==> config.mk <==
export PLATFORM = asap7
export DESIGN_NAME = vedic_mul8_seq
export DESIGN_NICKNAME = d
export VERILOG_FILES = /design/src/rtl/vedic_mul8_seq.sv
export SDC_FILE = /design/constraint.sdc
export NUM_CORES = 1
export LEC_CHECK = 0
export BUFFER_PORTS_ARGS = -buffer_cell BUFx2_ASAP7_75t_R
export CORE_MARGIN = 2.5
export CORE_UTILIZATION = 56
export CORNER = TC
export CTS_BUF_LIST = BUFx8_ASAP7_75t_R BUFx16f_ASAP7_75t_R
export DETAILED_ROUTE_END_ITERATION = 8
export PLACE_DENSITY = 0.79
export SETUP_SLACK_MARGIN = 10.0
export SLEW_MARGIN = 20
export SYNTH_ARGS = -nofsm -noshare
export SYNTH_HDL_FRONTEND = slang
export SYNTH_SLANG_ARGS = --single-unit
==> constraint.sdc <==
# times in ps, capacitances in fF
create_clock -name clk -period 600 [get_ports clk]
set_input_delay 120 -clock clk [delete_from_list [all_inputs] [get_ports clk]]
set_output_delay 120 -clock clk [all_outputs]
set_load 5 [all_outputs]
==> src/rtl/vedic_mul8_seq.sv <==
// vedic_mul8_seq: 8x8 unsigned multiply/accumulate sequenced over a shared 4x4 core in four steps
module vedic_mul8_seq #(
  parameter int ACC_W = 20
) (
  input  logic             clk,
  input  logic             rst_n,
  input  logic             in_valid,
  output logic             in_ready,
  input  logic [7:0]       in_a,
  input  logic [7:0]       in_b,
  input  logic             in_acc,
  output logic             out_valid,
  input  logic             out_ready,
  output logic [ACC_W-1:0] out_p,
  output logic             out_ovf,
  output logic             busy,
  output logic [3:0]       core_a,
  output logic [3:0]       core_b,
  input  logic [7:0]       core_p
);
  typedef enum logic [1:0] {IDLE, MUL, DONE} state_t;
  state_t state, state_n;
  logic [7:0] a, b;
  logic [1:0] step;
  logic [ACC_W-1:0] acc, addend;
  logic ovf;
  logic [ACC_W:0] sum;
  logic [3:0] sh;
  assign in_ready = rst_n && state == IDLE;
  assign out_valid = state == DONE;
  assign busy = state != IDLE;
  assign sh = step == 2'd3 ? 4'd8 : step == 2'd0 ? 4'd0 : 4'd4;
  assign addend = ACC_W'(core_p) << sh;
  assign sum = {1'b0, acc} + {1'b0, addend};
  // next state and nibble steering into the shared core
  always_comb begin
    state_n = state;
    core_a = '0;
    core_b = '0;
    case (state)
      IDLE: if (in_valid) state_n = MUL;
      MUL: begin
        core_a = step[0] ? a[7:4] : a[3:0];
        core_b = step[1] ? b[7:4] : b[3:0];
        if (step == 2'd3) state_n = DONE;
      end
      DONE: if (out_ready) state_n = IDLE;
      default: state_n = IDLE;
    endcase
  end
  // state, operand latch, shift-accumulate and result registers
  always_ff @(posedge clk or negedge rst_n) begin
    if (!rst_n) begin
      state <= IDLE;
      a <= '0;
      b <= '0;
      step <= '0;
      acc <= '0;
      ovf <= 1'b0;
      out_p <= '0;
      out_ovf <= 1'b0;
    end else begin
      state <= state_n;
      if (in_valid && in_ready) begin
        a <= in_a;
        b <= in_b;
        acc <= in_acc ? acc : '0;
        ovf <= 1'b0;
        step <= '0;
      end
      if (state == MUL) begin
        acc <= sum[ACC_W-1:0];
        ovf <= ovf | sum[ACC_W];
        step <= step + 2'd1;
        if (step == 2'd3) begin
          out_p <= sum[ACC_W-1:0];
          out_ovf <= ovf | sum[ACC_W];
        end
      end
    end
  end
endmodule

==> asap7_excerpts/config.mk <==
# Excerpt of asap7/config.mk
# The design's config.mk overrides what is set with ?=.
export DONT_USE_CELLS          = *x1p*_ASAP7* *xp*_ASAP7*
export DONT_USE_CELLS          += SDF* ICG*
export PLACE_DENSITY ?= 0.60
export MIN_ROUTING_LAYER       ?= M2
export MIN_CLK_ROUTING_LAYER   ?= M4
export MAX_ROUTING_LAYER       ?= M7
==> asap7_excerpts/tech.lef <==
# Excerpt of asap7/lef/asap7_tech_1x_201209.lef
LAYER M1
  TYPE ROUTING ;
  DIRECTION VERTICAL ;
  PITCH 0.036 ;
  WIDTH 0.018 ;
END M1
LAYER M2
  TYPE ROUTING ;
  DIRECTION HORIZONTAL ;
  WIDTH 0.018 ;
  PITCH 0.045 0.036 ;
END M2
LAYER M3
  TYPE ROUTING ;
  DIRECTION VERTICAL ;
  PITCH 0.036 ;
  WIDTH 0.018 ;
END M3
LAYER M4
  TYPE ROUTING ;
  DIRECTION HORIZONTAL ;
  PITCH 0.048 ;
  WIDTH 0.024 ;
END M4
LAYER M5
  TYPE ROUTING ;
  DIRECTION VERTICAL ;
  PITCH 0.048 ;
  WIDTH 0.024 ;
END M5
LAYER M6
  TYPE ROUTING ;
  DIRECTION HORIZONTAL ;
  PITCH 0.064 ;
  WIDTH 0.032 ;
END M6
LAYER M7
  TYPE ROUTING ;
  DIRECTION VERTICAL ;
  PITCH 0.064 ;
  WIDTH 0.032 ;
  TYPE ROUTING ;
  DIRECTION VERTICAL ;
END M7
# Excerpt of asap7/lef/asap7sc7p5t_28_R_1x_220121a.lef
SITE asap7sc7p5t
  CLASS CORE ;
  SIZE 0.054 BY 0.270 ;
END asap7sc7p5t
==> asap7_excerpts/setRC.tcl <==
# Excerpt of asap7/setRC.tcl
# kohm/um and fF/um, for estimates until the routed wires are extracted.
set_layer_rc -layer M2 -resistance 4.62311E-02 -capacitance 1.84542E-01
set_layer_rc -layer M3 -resistance 3.63251E-02 -capacitance 1.53955E-01
set_layer_rc -layer M4 -resistance 2.03083E-02 -capacitance 1.89434E-01
set_layer_rc -layer M5 -resistance 1.93005E-02 -capacitance 1.71593E-01
set_layer_rc -layer M6 -resistance 1.18619E-02 -capacitance 1.76146E-01
set_layer_rc -layer M7 -resistance 1.25311E-02 -capacitance 1.47030E-01
set_wire_rc -signal -resistance 3.23151E-02 -capacitance 1.73323E-01
set_wire_rc -clock -resistance 5.13971E-02 -capacitance 1.44549E-01
==> asap7_excerpts/cells.lib <==
/* Parts of the Liberty data used for synthesis and timing (excerpt, values as in the source).
   Cells: for some kinds of gate, the type with the most total area after synthesis of run 1. It
   also covers part of the worst setup path after layout of run 1. Delay tables are given for some
   arcs of that path, cut to the rows and columns near its slews and loads. Of an arc's conditions,
   only those that set its delay on the path are kept. All files have the units and conditions of
   the first. Everything else is left out. */
/* asap7/lib/NLDM/asap7sc7p5t_AO_RVT_TT_nldm_211120.lib.gz */
library (asap7sc7p5t_AO_RVT_TT_nldm_211120) {
  delay_model : table_lookup;
  capacitive_load_unit (1,ff);
  leakage_power_unit : "1pW";
  time_unit : "1ps";
  voltage_unit : "1V";
  nom_temperature : 25;
  nom_voltage : 0.7;
  operating_conditions (PVT_0P7V_25C) {
    process : 1;
    temperature : 25;
    voltage : 0.7;
  }
  lu_table_template (delay_template_7x7_x1) {
    variable_1 : input_net_transition;
    variable_2 : total_output_net_capacitance;
  }
  cell (AO21x1_ASAP7_75t_R) {
    area : 0.08748;
    leakage_power () {
      value : 121.333;
    }
    pin (Y) {
      direction : output;
      function : "(A1 * A2) + (B)";
    }
    pin (A1) {
      direction : input;
      capacitance : 0.556025;
      rise_capacitance : 0.556025;
      fall_capacitance : 0.547479;
    }
    pin (A2) {
      direction : input;
      capacitance : 0.57002;
      rise_capacitance : 0.57002;
      fall_capacitance : 0.56961;
    }
    pin (B) {
      direction : input;
      capacitance : 0.570737;
      rise_capacitance : 0.56451;
      fall_capacitance : 0.570737;
    }
  }
  cell (AOI22x1_ASAP7_75t_R) {
    area : 0.1458;
    pin (Y) {
      direction : output;
      function : "(!A1 * !B1) + (!A1 * !B2) + (!A2 * !B1) + (!A2 * !B2)";
      timing () {
        related_pin : "A2";
        timing_sense : negative_unate;
        timing_type : combinational;
        when : "(A1 * !B1 * B2)";
        cell_rise (delay_template_7x7_x1) {
          index_1 ("20, 40");
          index_2 ("0.72, 1.44");
          values ( \
            "15.9519, 18.8984", \
            "20.5719, 24.5059" \
          );
        }
      }
    }
    pin (A1) {
      direction : input;
      capacitance : 1.07125;
      rise_capacitance : 1.07125;
      fall_capacitance : 1.05369;
    }
    pin (A2) {
      direction : input;
      capacitance : 1.20547;
      rise_capacitance : 1.20541;
      fall_capacitance : 1.20547;
    }
    pin (B1) {
      direction : input;
      capacitance : 0.977455;
      rise_capacitance : 0.977455;
      fall_capacitance : 0.976512;
    }
    pin (B2) {
      direction : input;
      capacitance : 1.12135;
      rise_capacitance : 1.10734;
      fall_capacitance : 1.12135;
    }
  }
}
/* asap7/lib/NLDM/asap7sc7p5t_INVBUF_RVT_TT_nldm_220122.lib.gz */
library (asap7sc7p5t_INVBUF_RVT_TT_nldm_211120) {
  lu_table_template (delay_template_7x7_x1) {
    variable_1 : input_net_transition;
    variable_2 : total_output_net_capacitance;
  }
  cell (INVx1_ASAP7_75t_R) {
    area : 0.04374;
    pin (Y) {
      direction : output;
      function : "!A";
      timing () {
        related_pin : "A";
        timing_sense : negative_unate;
        timing_type : combinational;
        cell_fall (delay_template_7x7_x1) {
          index_1 ("40, 80");
          index_2 ("0.72, 1.44");
          values ( \
            "13.269, 17.8226", \
            "17.3575, 23.7179" \
          );
        }
      }
    }
    pin (A) {
      direction : input;
      capacitance : 0.619928;
      rise_capacitance : 0.619928;
      fall_capacitance : 0.619647;
    }
  }
}
/* asap7/lib/NLDM/asap7sc7p5t_OA_RVT_TT_nldm_211120.lib.gz */
library (asap7sc7p5t_OA_RVT_TT_nldm_211120) {
  lu_table_template (delay_template_7x7_x1) {
    variable_1 : input_net_transition;
    variable_2 : total_output_net_capacitance;
  }
  cell (OA21x2_ASAP7_75t_R) {
    area : 0.10206;
    pin (Y) {
      direction : output;
      function : "(A1 * B) + (A2 * B)";
      timing () {
        related_pin : "A1";
        timing_sense : positive_unate;
        timing_type : combinational;
        cell_rise (delay_template_7x7_x1) {
          index_1 ("20, 40, 80");
          index_2 ("1.44, 2.88, 5.76");
          values ( \
            "25.8528, 29.4723, 35.859", \
            "31.4207, 35.1185, 41.488", \
            "39.0918, 42.889, 49.3248" \
          );
        }
      }
    }
    pin (A1) {
      direction : input;
      capacitance : 0.554684;
      rise_capacitance : 0.547145;
      fall_capacitance : 0.554684;
    }
    pin (A2) {
      direction : input;
      capacitance : 0.584891;
      rise_capacitance : 0.583924;
      fall_capacitance : 0.584891;
    }
    pin (B) {
      direction : input;
      capacitance : 0.572654;
      rise_capacitance : 0.572654;
      fall_capacitance : 0.565111;
    }
  }
}
/* asap7/lib/NLDM/asap7sc7p5t_SEQ_RVT_TT_nldm_220123.lib */
library (asap7sc7p5t_SEQ_RVT_TT_nldm_220123) {
  cell (DFFASRHQNx1_ASAP7_75t_R) {
    area : 0.37908;
    leakage_power () {
      value : 288.555;
    }
    pin (QN) {
      direction : output;
      function : "IQN";
    }
    pin (CLK) {
      direction : input;
      capacitance : 0.462899;
      rise_capacitance : 0.462899;
      fall_capacitance : 0.461096;
    }
    pin (D) {
      direction : input;
      capacitance : 0.561679;
      rise_capacitance : 0.561679;
      fall_capacitance : 0.558755;
    }
    pin (RESETN) {
      direction : input;
      capacitance : 0.73979;
      rise_capacitance : 0.73979;
      fall_capacitance : 0.737324;
    }
    pin (SETN) {
      direction : input;
      capacitance : 1.07945;
      rise_capacitance : 1.07724;
      fall_capacitance : 1.07945;
    }
    ff (IQN,IQNN) {
      clear : "!SETN";
      clocked_on : "CLK";
      next_state : "!D";
      preset : "!RESETN";
    }
  }
}
/* asap7/lib/NLDM/asap7sc7p5t_SIMPLE_RVT_TT_nldm_211120.lib.gz */
library (asap7sc7p5t_SIMPLE_RVT_TT_nldm_211120) {
  lu_table_template (delay_template_7x7_x1) {
    variable_1 : input_net_transition;
    variable_2 : total_output_net_capacitance;
  }
  cell (OR2x2_ASAP7_75t_R) {
    area : 0.08748;
    pin (Y) {
      direction : output;
      function : "(A) + (B)";
      timing () {
        related_pin : "B";
        timing_sense : positive_unate;
        timing_type : combinational;
        cell_fall (delay_template_7x7_x1) {
          index_1 ("20, 40");
          index_2 ("1.44, 2.88");
          values ( \
            "27.3217, 30.7461", \
            "33.2661, 36.7419" \
          );
        }
      }
    }
    pin (A) {
      direction : input;
      capacitance : 0.506717;
      rise_capacitance : 0.495458;
      fall_capacitance : 0.506717;
    }
    pin (B) {
      direction : input;
      capacitance : 0.520764;
      rise_capacitance : 0.520764;
      fall_capacitance : 0.519559;
    }
  }
  cell (XNOR2x2_ASAP7_75t_R) {
    area : 0.16038;
    leakage_power () {
      value : 236.537;
    }
    pin (Y) {
      direction : output;
      function : "(A * B) + (!A * !B)";
    }
    pin (A) {
      direction : input;
      capacitance : 0.972655;
      rise_capacitance : 0.968393;
      fall_capacitance : 0.972655;
    }
    pin (B) {
      direction : input;
      capacitance : 0.940348;
      rise_capacitance : 0.940348;
      fall_capacitance : 0.83577;
    }
  }
}
# == The excerpt's cells in the synthesized netlist of run 1 ==
# synth_cell_usage
lib_cell,count,area_um2
DFFASRHQNx1,62,23.503
AO21x1,47,4.112
XNOR2x2,22,3.528
INVx1,59,2.581
OA21x2,10,1.021
OR2x2,8,0.700
AOI22x1,4,0.583
types not in the excerpt (34),244,25.967
total,456,61.994

# == Worst setup path after layout of run 1, arc by arc ==
# Extracted parasitics: loads include the wires, and delays are computed at the effective capacitance, not at the whole load.
# layout_path_start
kind,input port to flip-flop
port_arrival_ps,120.0
# layout_path_arcs
lib_cell,pins,edge_in_out,wire_delay_in_ps,in_slew_ps,output_load_fF,arc_delay_ps
BUFx2,A -> Y,rise -> rise,0.0,0.2,3.74,20.4
NAND2x1,A -> Y,rise -> fall,0.5,20.8,2.39,16.2
OR2x2,B -> Y,fall -> fall,0.1,20.6,2.05,28.9
FAx1,B -> CON,fall -> rise,0.1,14.2,3.09,42.2
INVx1,A -> Y,rise -> fall,0.3,73.5,1.28,21.4
AOI22x1,A2 -> Y,fall -> rise,0.1,24.5,0.60,16.4
AO32x1,B2 -> Y,rise -> rise,0.1,23.9,1.67,31.8
AO221x1,B1 -> Y,rise -> rise,0.1,21.9,1.72,33.2
AND4x1,A -> Y,rise -> rise,0.0,22.0,1.44,34.7
OA21x2,A1 -> Y,rise -> rise,0.2,21.3,2.93,29.8
AOI221x1,B1 -> Y,rise -> fall,0.4,18.8,4.88,41.2
OR3x1,B -> Y,fall -> fall,0.6,85.4,2.26,50.1
AOI22x1,B1 -> Y,fall -> rise,0.3,24.5,0.68,17.4
# layout_path_end
arrival_time_ps,506.5
required_time_ps,626.5
setup_slack_ps,119.9

==> out/results.ini, run 1 <==
[logic_synthesis]
syn-instance-count=456
avgSynthCellArea_sq_um=0.136
synth_seq_cells=62
syn_area_sq_um=62.0
seq_area_frac_synth=0.379
synth_flop_cell=DFFASRHQNx1
yosysWarnings=1
synth-async-reset-ratio=1.00
ys_types=41

[place]
gp_congestion=0.557
io_buffers=60
dp_hpwl_um=1040

[cells_and_area]
multi_input_area_sq_um=33.8
final_util=0.668
drive_above_1_share=0.329
area_growth_pct=15.9
fill_cells=607
final_nets=598
num_antenna_cells=0
seq_area_sq_um=23.5

[cts]
cts_tree=done
clock-sinks=62
ctsLongestPathBuffers=2
cts_buffers=9
ctsResizeCount=0
htree_levels=3
cts_root_buffer=BUFx8
clk_latency_ps=53
holdBufCountCts=0
post_cts.repair.setup_buffers=0
path_clk_slew_ps=15

[sta]
finalHoldViolations=0
finalCritPeriodShare=0.800
rsz0062_at_grt=false
setup_viol=0
max_freq_mhz=2080
tns_ps=0
period_minus_slack_ps=480
slew_headroom=0.372
clock_skew_ps=3.09
drv_slew=0
worst_slew_pin_slew_ps=201

[routing]
drt-total-wl_um=1400
drc=0
post_drt_wl_per_cell_um=2.15
firstDrtPassIters=4
drt-initial-drc-count=101
routed_via_density=7.17
via_count=4649
ant_nets=0

[critical_path]
worstSetupPathType=in -> reg
cp_num_buf_inv=2
crit_required_ps=626
worstPathArrival_ps=507
worstPathMaxFanout=7
end_kind=register
critical-path-top-delay-family=compound AO/OA/AOI/OAI gates
cp-start-kind=input pin
cp_cell_sequence=BUFx2 > NAND2x1 > OR2x2 > FAx1 > INVx1 > AOI22x1 > AO32x1 > AO221x1 > AND4x1 > OA21x2 > AOI221x1 > OR3x1 > AOI22x1
cp_common_cell=AOI22x1
crit_path_max_incr_delay_ps=50
slowest_stage=OR3x1

[pwr]
vdd_ir_drop_max_mv=6.28
pwr-share-comb=0.654
p_sw_mw=0.477
cellPowerDensity_nw_per_um2=14900
p_seq_frac=0.238
switching_share=0.447
p_clk_frac=0.108
p_int_mw=0.591
p_leak_nw=47.6

[grt]
track_usage=0.0700
grt_start_max_net_pins=44
first_global_vias=4232
grt-ovfl-total=0
grt_pass1_wl_um=2230

[hold_path]
worstHoldPathType=reg -> reg

[floorplanning]
io_pins=61
core_sq_um=107
fp.dieArea_sq_um=241
rows=38
dieWidth_um=15.5
start_util=0.577
die_h_um=15.5

[status]
status=finished, final reports clean

[flow_run]
maxCapViolCount=0

-- registers in the layout (all words and copies together), names as in the netlist --
signal	flops
acc	20
out_ovf	1
b	8
step	2
a	8
out_p	20
ovf	1
state	2
-- power by group through the flow --
stage	registers (mW)	logic, mW	clock network (mW)
2_1_floorplan	0.247	0.614	0
3_3_place_gp	0.256	0.692	0
3_5_place_dp	0.256	0.698	0
4_1_cts	0.254	0.700	0.117
5_1_grt	0.258	0.730	0.121
6_report	0.254	0.699	0.115
-- synth_stat cells, types with 3 or more instances --
library cell	n	area, sq um
DFFASRHQNx1	62	23.5
INVx1	59	2.58
AO21x1	47	4.11
AND2x2	32	2.80
NAND2x1	31	2.71
AND3x1	26	2.27
XNOR2x2	22	3.53
BUFx2	17	1.24
OA211x2	16	1.87
NOR2x1	14	1.22
OR3x1	12	1.05
OA21x2	10	1.02
AO221x1	9	1.31
AO32x1	9	1.05
MAJx2	9	1.18
OAI21x1	9	1.05
OAI22x1	9	1.31
OR2x2	8	0.700
AND4x1	5	0.510
AOI21x1	5	0.583
AO22x1	4	0.525
AOI211x1	4	0.700
AOI22x1	4	0.583
BUFx3	4	0.350
NAND3x1	4	0.642
XOR2x2	4	0.642
OR4x1	3	0.306
-- cell usage in the layout, fill, tap and decap left out, types with 2 or more instances in the layout --
cell type,Yosys,layout
AO221x1,9,9
AO22x1,4,4
OA211x2,16,16
AOI22x1,4,4
AOI21x1,5,5
XOR2x2,4,4
BUFx2,17,60
OA21x2,10,10
OR3x1,12,12
AO32x1,9,9
AND4x1,5,5
AND5x1,2,2
OR4x1,3,3
NAND3x1,4,4
MAJx2,9,9
OR2x2,8,8
BUFx8,0,11
INVx2,2,3
OAI21x1,9,9
OAI22x1,9,9
BUFx3,4,3
INVx3,0,2
AND3x1,26,26
TIEHIx1,1,62
INVx1,59,59
NAND2x1,31,31
XNOR2x2,22,22
AND2x2,32,32
AO21x1,47,47
FAx1,2,2
NOR2x1,14,14
AOI211x1,4,4
DFFASRHQNx1,62,62
-- cells by family (layout without fill, tap and decap cells) --
family	count (synthesis)	count (layout)	synth area share
and+or+nand+nor	138	138	0.204
other	1	62	0.000706
xor gates and xnor gates	27	27	0.0701
buffers and inverters	85	140	0.0757
DFF	62	62	0.379
adders and majority gates	11	11	0.0256
AOI/OAI and AO/OA	132	132	0.245
-- area by class of cell --
class,instances,share of cell area
multi-input cells,308,0.470
flip-flops and latches,62,0.327
repair buffers,63,0.0645
tie cells,62,0.0378
inverters,61,0.0375
well taps,76,0.0309
clock buffers,11,0.0268
clock inverters,5,0.00548
-- per-layer routing --
| layer | track usage | up-vias | wire length (um) |
|---|---|---|---|
| M1 | - | 1724 | - |
| M6 | 0 | 0 | 0 |
| M2 | 0.152 | 2551 | 466 |
| M3 | 0.136 | 330 | 683 |
| M5 | 0.0213 | 0 | 51 |
| M4 | 0.0324 | 44 | 195 |
| M7 | 0 | - | 0 |
-- path summary, 6_finish.rpt --
check | start | endpoint | slack (ps) | depth (start not counted)
worst min register to register | ovf$_DFFE_PN0P_ | ovf$_DFFE_PN0P_ | 58 | 1
worst max register to register | step[0]$_DFFE_PN0P_ | out_ovf$_DFFE_PN0P_ | 121 | 13
max in group asynchronous | rst_n | acc[12]$_DFFE_PN0P_ | 405 | 2
min in group asynchronous | rst_n | out_p[14]$_DFFE_PN0P_ | 76 | 1
worst max-delay path | core_p[0] | out_ovf$_DFFE_PN0P_ | 120 | 13
worst min-delay path | ovf$_DFFE_PN0P_ | ovf$_DFFE_PN0P_ | 58 | 1
-- per-stage QoR --
stage / hold WS [ps] / cell area [sq um] / total power, mW / setup slack (ps) / std cells
2_1_floorplan: 54.7 / 64.7 / 0.861 / 121 / 517
3_3_place_gp: 56.8 / 69.5 / 0.948 / 86.9 / 632
3_5_place_dp: 57.0 / 69.5 / 0.954 / 74.9 / 632
4_1_cts: 58.0 / 71.8 / 1.07 / 126 / 648
5_1_grt: 59.4 / 71.8 / 1.11 / 108 / 648
6_report: 58.4 / 71.8 / 1.07 / 120 / 648
-- worst reg2reg max path, stage by stage (launching register included) --
cell	delay (ps)
DFFASRHQNx1	59
AND2x2	30
NAND2x1	17
OR2x2	29
FAx1	42
INVx1	22
AOI22x1	17
AO32x1	32
AO221x1	33
AND4x1	35
OA21x2	30
AOI221x1	42
OR3x1	51
AOI22x1	18
Power figures use the tool's default switching activity.
==> inputs of run 2 (changes only) <==
ABC_AREA = 1   (was not set)
clock period = 480 ps   (was 600 ps; I/O delays follow)
==> run 2 against run 1 <==
  * Design area down 1.8%
  * Critical endpoint is now acc[17]$_DFFE_PN0P_
  * Wire length down 10%
  * Register-to-register slack got worse by 78 ps
  * Global-route usage fell by 0.38 points
  * Via count is 8.9% lower
  * Worst setup slack got worse by 78 ps
  * Clock skew shrank 0.62 ps
  * Synthesized cell count down 0.88%
  * Largest cell class unchanged
  * Area after synthesis fell by 3.1%
  * Largest power group unchanged
==> out/results.ini, run 2 <==
[cts]
ctsResizeCount=0  ; unchanged
cts_buffers=9  ; unchanged
clock-sinks=62  ; unchanged
cts_tree=done
ctsLongestPathBuffers=2  ; unchanged
holdBufCountCts=0  ; unchanged
cts_root_buffer=BUFx8
clk_latency_ps=52  ; about the same
path_clk_slew_ps=14  ; about the same
htree_levels=3  ; unchanged
post_cts.repair.setup_buffers=0  ; unchanged

[pwr]
vdd_ir_drop_max_mv=7.26  ; +16%
cellPowerDensity_nw_per_um2=19800  ; +33%
p_clk_frac=0.089  ; -0.019
p_seq_frac=0.231  ; -0.007
power.total_mw=1.40  ; +31%
pwr-share-comb=0.680  ; +0.026
p_sw_mw=0.676  ; +42%
p_int_mw=0.721  ; +22%
p_leak_nw=44.8  ; -5.8%
switching_share=0.484  ; +0.0373

[cells_and_area]
num_antenna_cells=0  ; unchanged
final_nets=605  ; +1.2%
layout_commonest_cell=INVx1
drive_above_1_share=0.245  ; -0.0834
final_cells=653  ; +0.77%
area_growth_pct=17.4
final_util=0.684  ; +0.0160
layout_common_cells=INVx1 (83), DFFASRHQNx1 (62), TIEHIx1 (62)
top_regs=acc: 20 flops, out_p: 20 flops

[place]
pre_cts_ws_ps=23.1  ; -51.8 ps
io_buffers=60  ; unchanged
dp_hpwl_um=999  ; -3.5%
dp_cells=637  ; +0.79%
gp_congestion=0.585  ; +4.9%

[logic_synthesis]
seq_area_frac_synth=0.391  ; +0.0122
syn-instance-count=452  ; -0.88%
synth_commonest_cells=INVx1 (81), DFFASRHQNx1 (62), AO21x1 (50)
ys_types=28  ; -32%
synth_seq_cells=62  ; unchanged
syn_area_sq_um=60.1  ; -3.1%
yosysWarnings=1  ; unchanged
synth_area_leaders=DFFASRHQNx1 (39%), XOR2x2 (7.7%), AO21x1 (7.3%)
synth_top_area_share=0.391  ; +0.0122
synth_most_common_cell=INVx1
avgSynthCellArea_sq_um=0.133  ; -2.3%
yosysTopAreaCell=DFFASRHQNx1
synth_flop_cell=DFFASRHQNx1
synth-async-reset-ratio=1.00  ; unchanged

[sta]
finalCritPeriodShare=0.912
drv_slew=0  ; unchanged
setup_viol=0  ; unchanged
worst_slew_pin_slew_ps=130  ; -71.5 ps
tns_ps=0  ; unchanged
max_freq_mhz=2290
period_minus_slack_ps=438
slew_headroom=0.595  ; +0.223
clock_skew_ps=2.47  ; -0.620 ps
rsz0062_at_grt=false
final.setup.worst_slack_ps=42.4  ; -77.5 ps
finalHoldViolations=0  ; unchanged

[critical_path]
worstPathArrival_ps=469  ; -38 ps
crit_required_ps=511  ; -115 ps
cp-start-kind=register
worstSetupPathType=reg -> reg
end_kind=register
worstPathMaxFanout=12  ; +5

[floorplanning]
start_util=0.583  ; +0.00607
io_pins=61  ; unchanged
dieWidth_um=15.4  ; -1.1%
core_sq_um=103  ; -4.1%
die_h_um=15.4  ; -1.1%
fp.dieArea_sq_um=236  ; -2.1%
rows=37  ; -2.6%

[flow_run]
maxCapViolCount=0  ; unchanged

[routing]
ant_nets=0  ; unchanged
firstDrtPassIters=4  ; unchanged
post_drt_wl_per_cell_um=1.92  ; -11%
wl_m4_um=177  ; -9.2%
wl_m3_um=605  ; -11%
routed_via_density=6.49  ; -9.6%
drc=0  ; unchanged
via_count=4235  ; -8.9%
drt-initial-drc-count=53  ; -48%
wl_m2_um=423  ; -9.2%
drt-total-wl_um=1250  ; -10%

[grt]
grt-ovfl-total=0  ; unchanged
track_usage=0.0663  ; -0.00376
first_global_vias=4037  ; -4.6%
grt_start_max_net_pins=62  ; +41%
grt_pass1_wl_um=2000  ; -10%

[hold_path]
worstHoldPathType=in -> async

[status]
status=finished, final reports clean

-- run 2: changes by cell type in the layout (fill, tap and decap cells not counted), moves of 16 or more --
cell / delta
NOR2x1: +33
XOR2x2: +25
INVx1: +24
OAI21x1: +24
AOI21x1: +22
XNOR2x2: -21
AND3x1: -20
AND2x2: -19
OA211x2: -16
-- run 2: critical path, stage by stage, from the launching register on --
cell	delay [ps]
DFFASRHQNx1	62
BUFx3	39
NOR2x1	20
INVx1	44
OR3x1	50
AND2x2	27
INVx1	24
NOR2x1	23
NAND2x1	20
NOR2x1	20
NAND2x2	23
AOI21x1	15
XOR2x2	32
OAI21x1	13
-- run 2: routing by layer --
layer	part of all wire	GRT usage
M2	0.34	0.133
M3	0.48	0.131
M4	0.14	0.0372
M5	0.035	0.0227
M6	0	0
M7	0	0
-- run 2: layout make-up --
class | instances | area, sq um
Multi-Input combinational cell | 290 | 31.5
Timing Repair Buffer | 68 | 5.13
Inverter | 81 | 3.54
Sequential cell | 62 | 23.5
Tap cell | 74 | 2.16
Fill cell | 593 | 32.5
Tie cell | 62 | 2.71
Clock inverter | 7 | 0.394
Clock buffer | 9 | 1.57
-- run 2: path summary, 6_finish.rpt --
check	from	end	slack [ps]	cells after the start
setup / recovery	step[0]$_DFFE_PN0P_	acc[17]$_DFFE_PN0P_	42	13
hold / removal	rst_n	state[0]$_DFFE_PN0P_	37	1
setup reg to reg	step[0]$_DFFE_PN0P_	acc[17]$_DFFE_PN0P_	42	13
hold reg to reg	acc[12]$_DFFE_PN0P_	acc[12]$_DFFE_PN0P_	65	1
max in group asynchronous	rst_n	out_p[18]$_DFFE_PN0P_	366	2
min in group clk	in_b[1]	b[1]$_DFFE_PN0P_	63	2
-- run 2: per-stage QoR --
step | cell area, sq um | hold WS, ps
6_report | 70.5 | 36.8
3_3_place_gp | 68.5 | 63.6
2_1_floorplan | 62.7 | 61.6
5_1_grt | 70.5 | 35.5
4_1_cts | 70.5 | 36.1
3_5_place_dp | 68.5 | 64.1
-- run 2: power groups by stage --
stage                     sequential (mW)  combinational [mW]  clock, mW
after floorplan                     0.315               0.835          0
after global placement              0.324               0.941          0
after detailed placement            0.325               0.952          0
after CTS                           0.322               0.954      0.126
after global routing                0.327               0.998      0.131
final                               0.322               0.950      0.125
-- run 2: cells by family after synthesis --
family,share of synthesized area
compound gates,0.249
simple gates,0.186
buf+inv,0.0835
flops,0.391
xor+xnor,0.0801
fa+ha+maj,0.00898
other cells,0.000728
==> inputs of run 3 (changes only) <==
==> constraint.sdc (replaced) <==
# times in ps, capacitances in fF
create_clock -name clk -period 480 [get_ports clk]
set_input_delay 48 -clock clk [delete_from_list [all_inputs] [get_ports clk]]
set_output_delay 48 -clock clk [all_outputs]
set_load 5 [all_outputs]
==> run 3 against run 2 <==
  * Sequential power about the same
  * Design area about the same
  * Flip-flop and latch count unchanged
  * Sequential share of layout area about the same
  * First-iteration DRC count up 60%
  * Critical path type unchanged
  * Largest cell class unchanged
  * Via count unchanged
  * Fmax up 2.0%
  * Wire length down 2.5%
  * Worst setup slack better by 8.5 ps
==> out/results.ini, run 3 (synthesis gave the netlist of run 2 again) <==
[place]
io_buffers=60  ; unchanged
place_area_sq_um=68.5  ; about the same
pre_cts_ws_ps=50.6  ; +27.5 ps
gp_congestion=0.593  ; +1.4%
dp_cells=637  ; unchanged
dp_hpwl_um=988  ; -1.2%

[grt]
track_usage=0.0645  ; -0.00173
grt_util_m4=0.0411  ; +0.00389
top_usage_layer=M2
grt-ovfl-total=0  ; unchanged
grt_start_max_net_pins=63  ; +1.6%
use_m2=0.131  ; -0.00227
first_global_vias=3880  ; -3.9%
grt_pass1_wl_um=1950  ; -2.6%
globalRoutem3Util=0.127  ; -0.00435

[sta]
drv_slew=0  ; unchanged
final.setup.worst_slack_ps=50.9  ; +8.49 ps
slew_headroom=0.276  ; -0.319
period_minus_slack_ps=429  ; -8.49 ps
worst_slew_pin_slew_ps=232  ; +102 ps
tns_ps=0  ; unchanged
max_freq_mhz=2330  ; +2.0%
finalCritPeriodShare=0.894  ; -0.0177
whs_ps=15.1  ; -21.8 ps
setup_viol=0  ; unchanged
rsz0062_at_grt=false
finalHoldViolations=0  ; unchanged
clock_skew_ps=2.98  ; +0.506 ps

[hold_path]
worstHoldPathType=in -> reg

[cts]
htree_levels=3  ; unchanged
ctsResizeCount=0  ; unchanged
post_cts.repair.setup_buffers=0  ; unchanged
ctsLongestPathBuffers=2  ; unchanged
cts_buffers=9  ; unchanged
clock-sinks=62  ; unchanged
cts_tree=done
clk_latency_ps=53  ; about the same
cts_root_buffer=BUFx8
holdBufCountCts=0  ; unchanged
path_clk_slew_ps=16  ; about the same

[critical_path]
crit_path_end=out_p[11]$_DFFE_PN0P_
cp-start-kind=register
reg2reg_depth=13  ; unchanged
rr_endpoint=out_p[11]$_DFFE_PN0P_
crit_required_ps=526  ; +15 ps
cp-startpoint=step[0]$_DFFE_PN0P_
worstSetupPathType=reg -> reg
worstPathMaxFanout=5  ; -7
r2r_slack_ps=51  ; +8 ps
worstPathArrival_ps=475  ; +6 ps
end_kind=register
reg2reg_from=step[0]$_DFFE_PN0P_

[cells_and_area]
final_util=0.685  ; about the same
layout_common_cells=INVx1 (82), DFFASRHQNx1 (62), TIEHIx1 (62)
area_growth_pct=17.5  ; about the same
drive_above_1_share=0.246  ; +0.000424
layout_commonest_cell=INVx1
design_area_sq_um=70.6  ; about the same
final_nets=605  ; unchanged
num_antenna_cells=0  ; unchanged
top_regs=acc: 20 flops, out_p: 20 flops
final_cells=652  ; -0.15%

[floorplanning]
core_sq_um=103  ; unchanged
dieWidth_um=15.4  ; unchanged
start_util=0.583  ; unchanged
io_pins=61  ; unchanged
die_h_um=15.4  ; unchanged
rows=37  ; unchanged
fp.dieArea_sq_um=236  ; unchanged

[routing]
drt-initial-drc-count=85  ; +60%
post_drt_wl_per_cell_um=1.87  ; -2.3%
drt-total-wl_um=1220  ; -2.5%
firstDrtPassIters=4  ; unchanged
ant_nets=0  ; unchanged
routed_via_density=6.50  ; +0.15%
via_count=4235  ; unchanged
drc=0  ; unchanged

[flow_run]
maxCapViolCount=0  ; unchanged

[pwr]
vdd_ir_drop_max_mv=6.96  ; -4.1%
power.total_mw=1.40  ; +0.40%
cellPowerDensity_nw_per_um2=19900  ; +0.34%
p_leak_nw=44.9  ; +0.25%

[status]
status=finished, final reports clean

==> run 3: where the power goes <==
part | internal, mW | leakage [nW] | switching [mW] | total [mW]
combinational | 0.389 | 31.6 | 0.560 | 0.949
sequential | 0.265 | 10.6 | 0.0571 | 0.322
clock | 0.0737 | 2.69 | 0.0579 | 0.132
total | 0.728 | 44.9 | 0.675 | 1.40
==> run 3: cell type report <==
type | count | area [sq um]
Fill cell | 526 | 32.5
Multi-Input combinational cell | 290 | 31.5
Sequential cell | 62 | 23.5
Timing Repair Buffer | 68 | 5.07
Inverter | 81 | 3.54
Tie cell | 62 | 2.71
Tap cell | 74 | 2.16
Clock buffer | 10 | 1.75
Clock inverter | 5 | 0.321
==> run 3: how the worst min path moves through the flow <==
stage / slack, ps / start / to / cells after the start
global placement: 64 / acc[12]$_DFFE_PN0P_ / acc[12]$_DFFE_PN0P_ / 1
CTS: 15 / in_a[4] / a[4]$_DFFE_PN0P_ / 2
finish: 15 / in_a[4] / a[4]$_DFFE_PN0P_ / 2
floorplan: 27 / rst_n / a[0]$_DFFE_PN0P_ / 0
global route: 13 / in_a[4] / a[4]$_DFFE_PN0P_ / 2
detailed placement: 64 / acc[12]$_DFFE_PN0P_ / acc[12]$_DFFE_PN0P_ / 1
==> run 3: layer usage <==
| metal | vias up | share of wire | wire length (um) |
|---|---|---|---|
| M4 | 34 | 0.14 | 167 |
| M7 | - | 0 | 0 |
| M1 | 1627 | - | - |
| M5 | 0 | 0.034 | 41 |
| M3 | 235 | 0.48 | 583 |
| M6 | 0 | 0 | 0 |
| M2 | 2339 | 0.35 | 428 |
==> run 3: worst max-delay path, cell delays in order, from the launching register on <==
cell	delay, ps
DFFASRHQNx1	59
AND2x2	34
INVx1	15
OR3x1	38
FAx1	40
FAx1	40
MAJx2	38
OAI21x1	16
NAND2x1	14
AOI21x1	23
AOI21x1	25
XOR2x2	43
NOR2x1	11
AO21x1	24
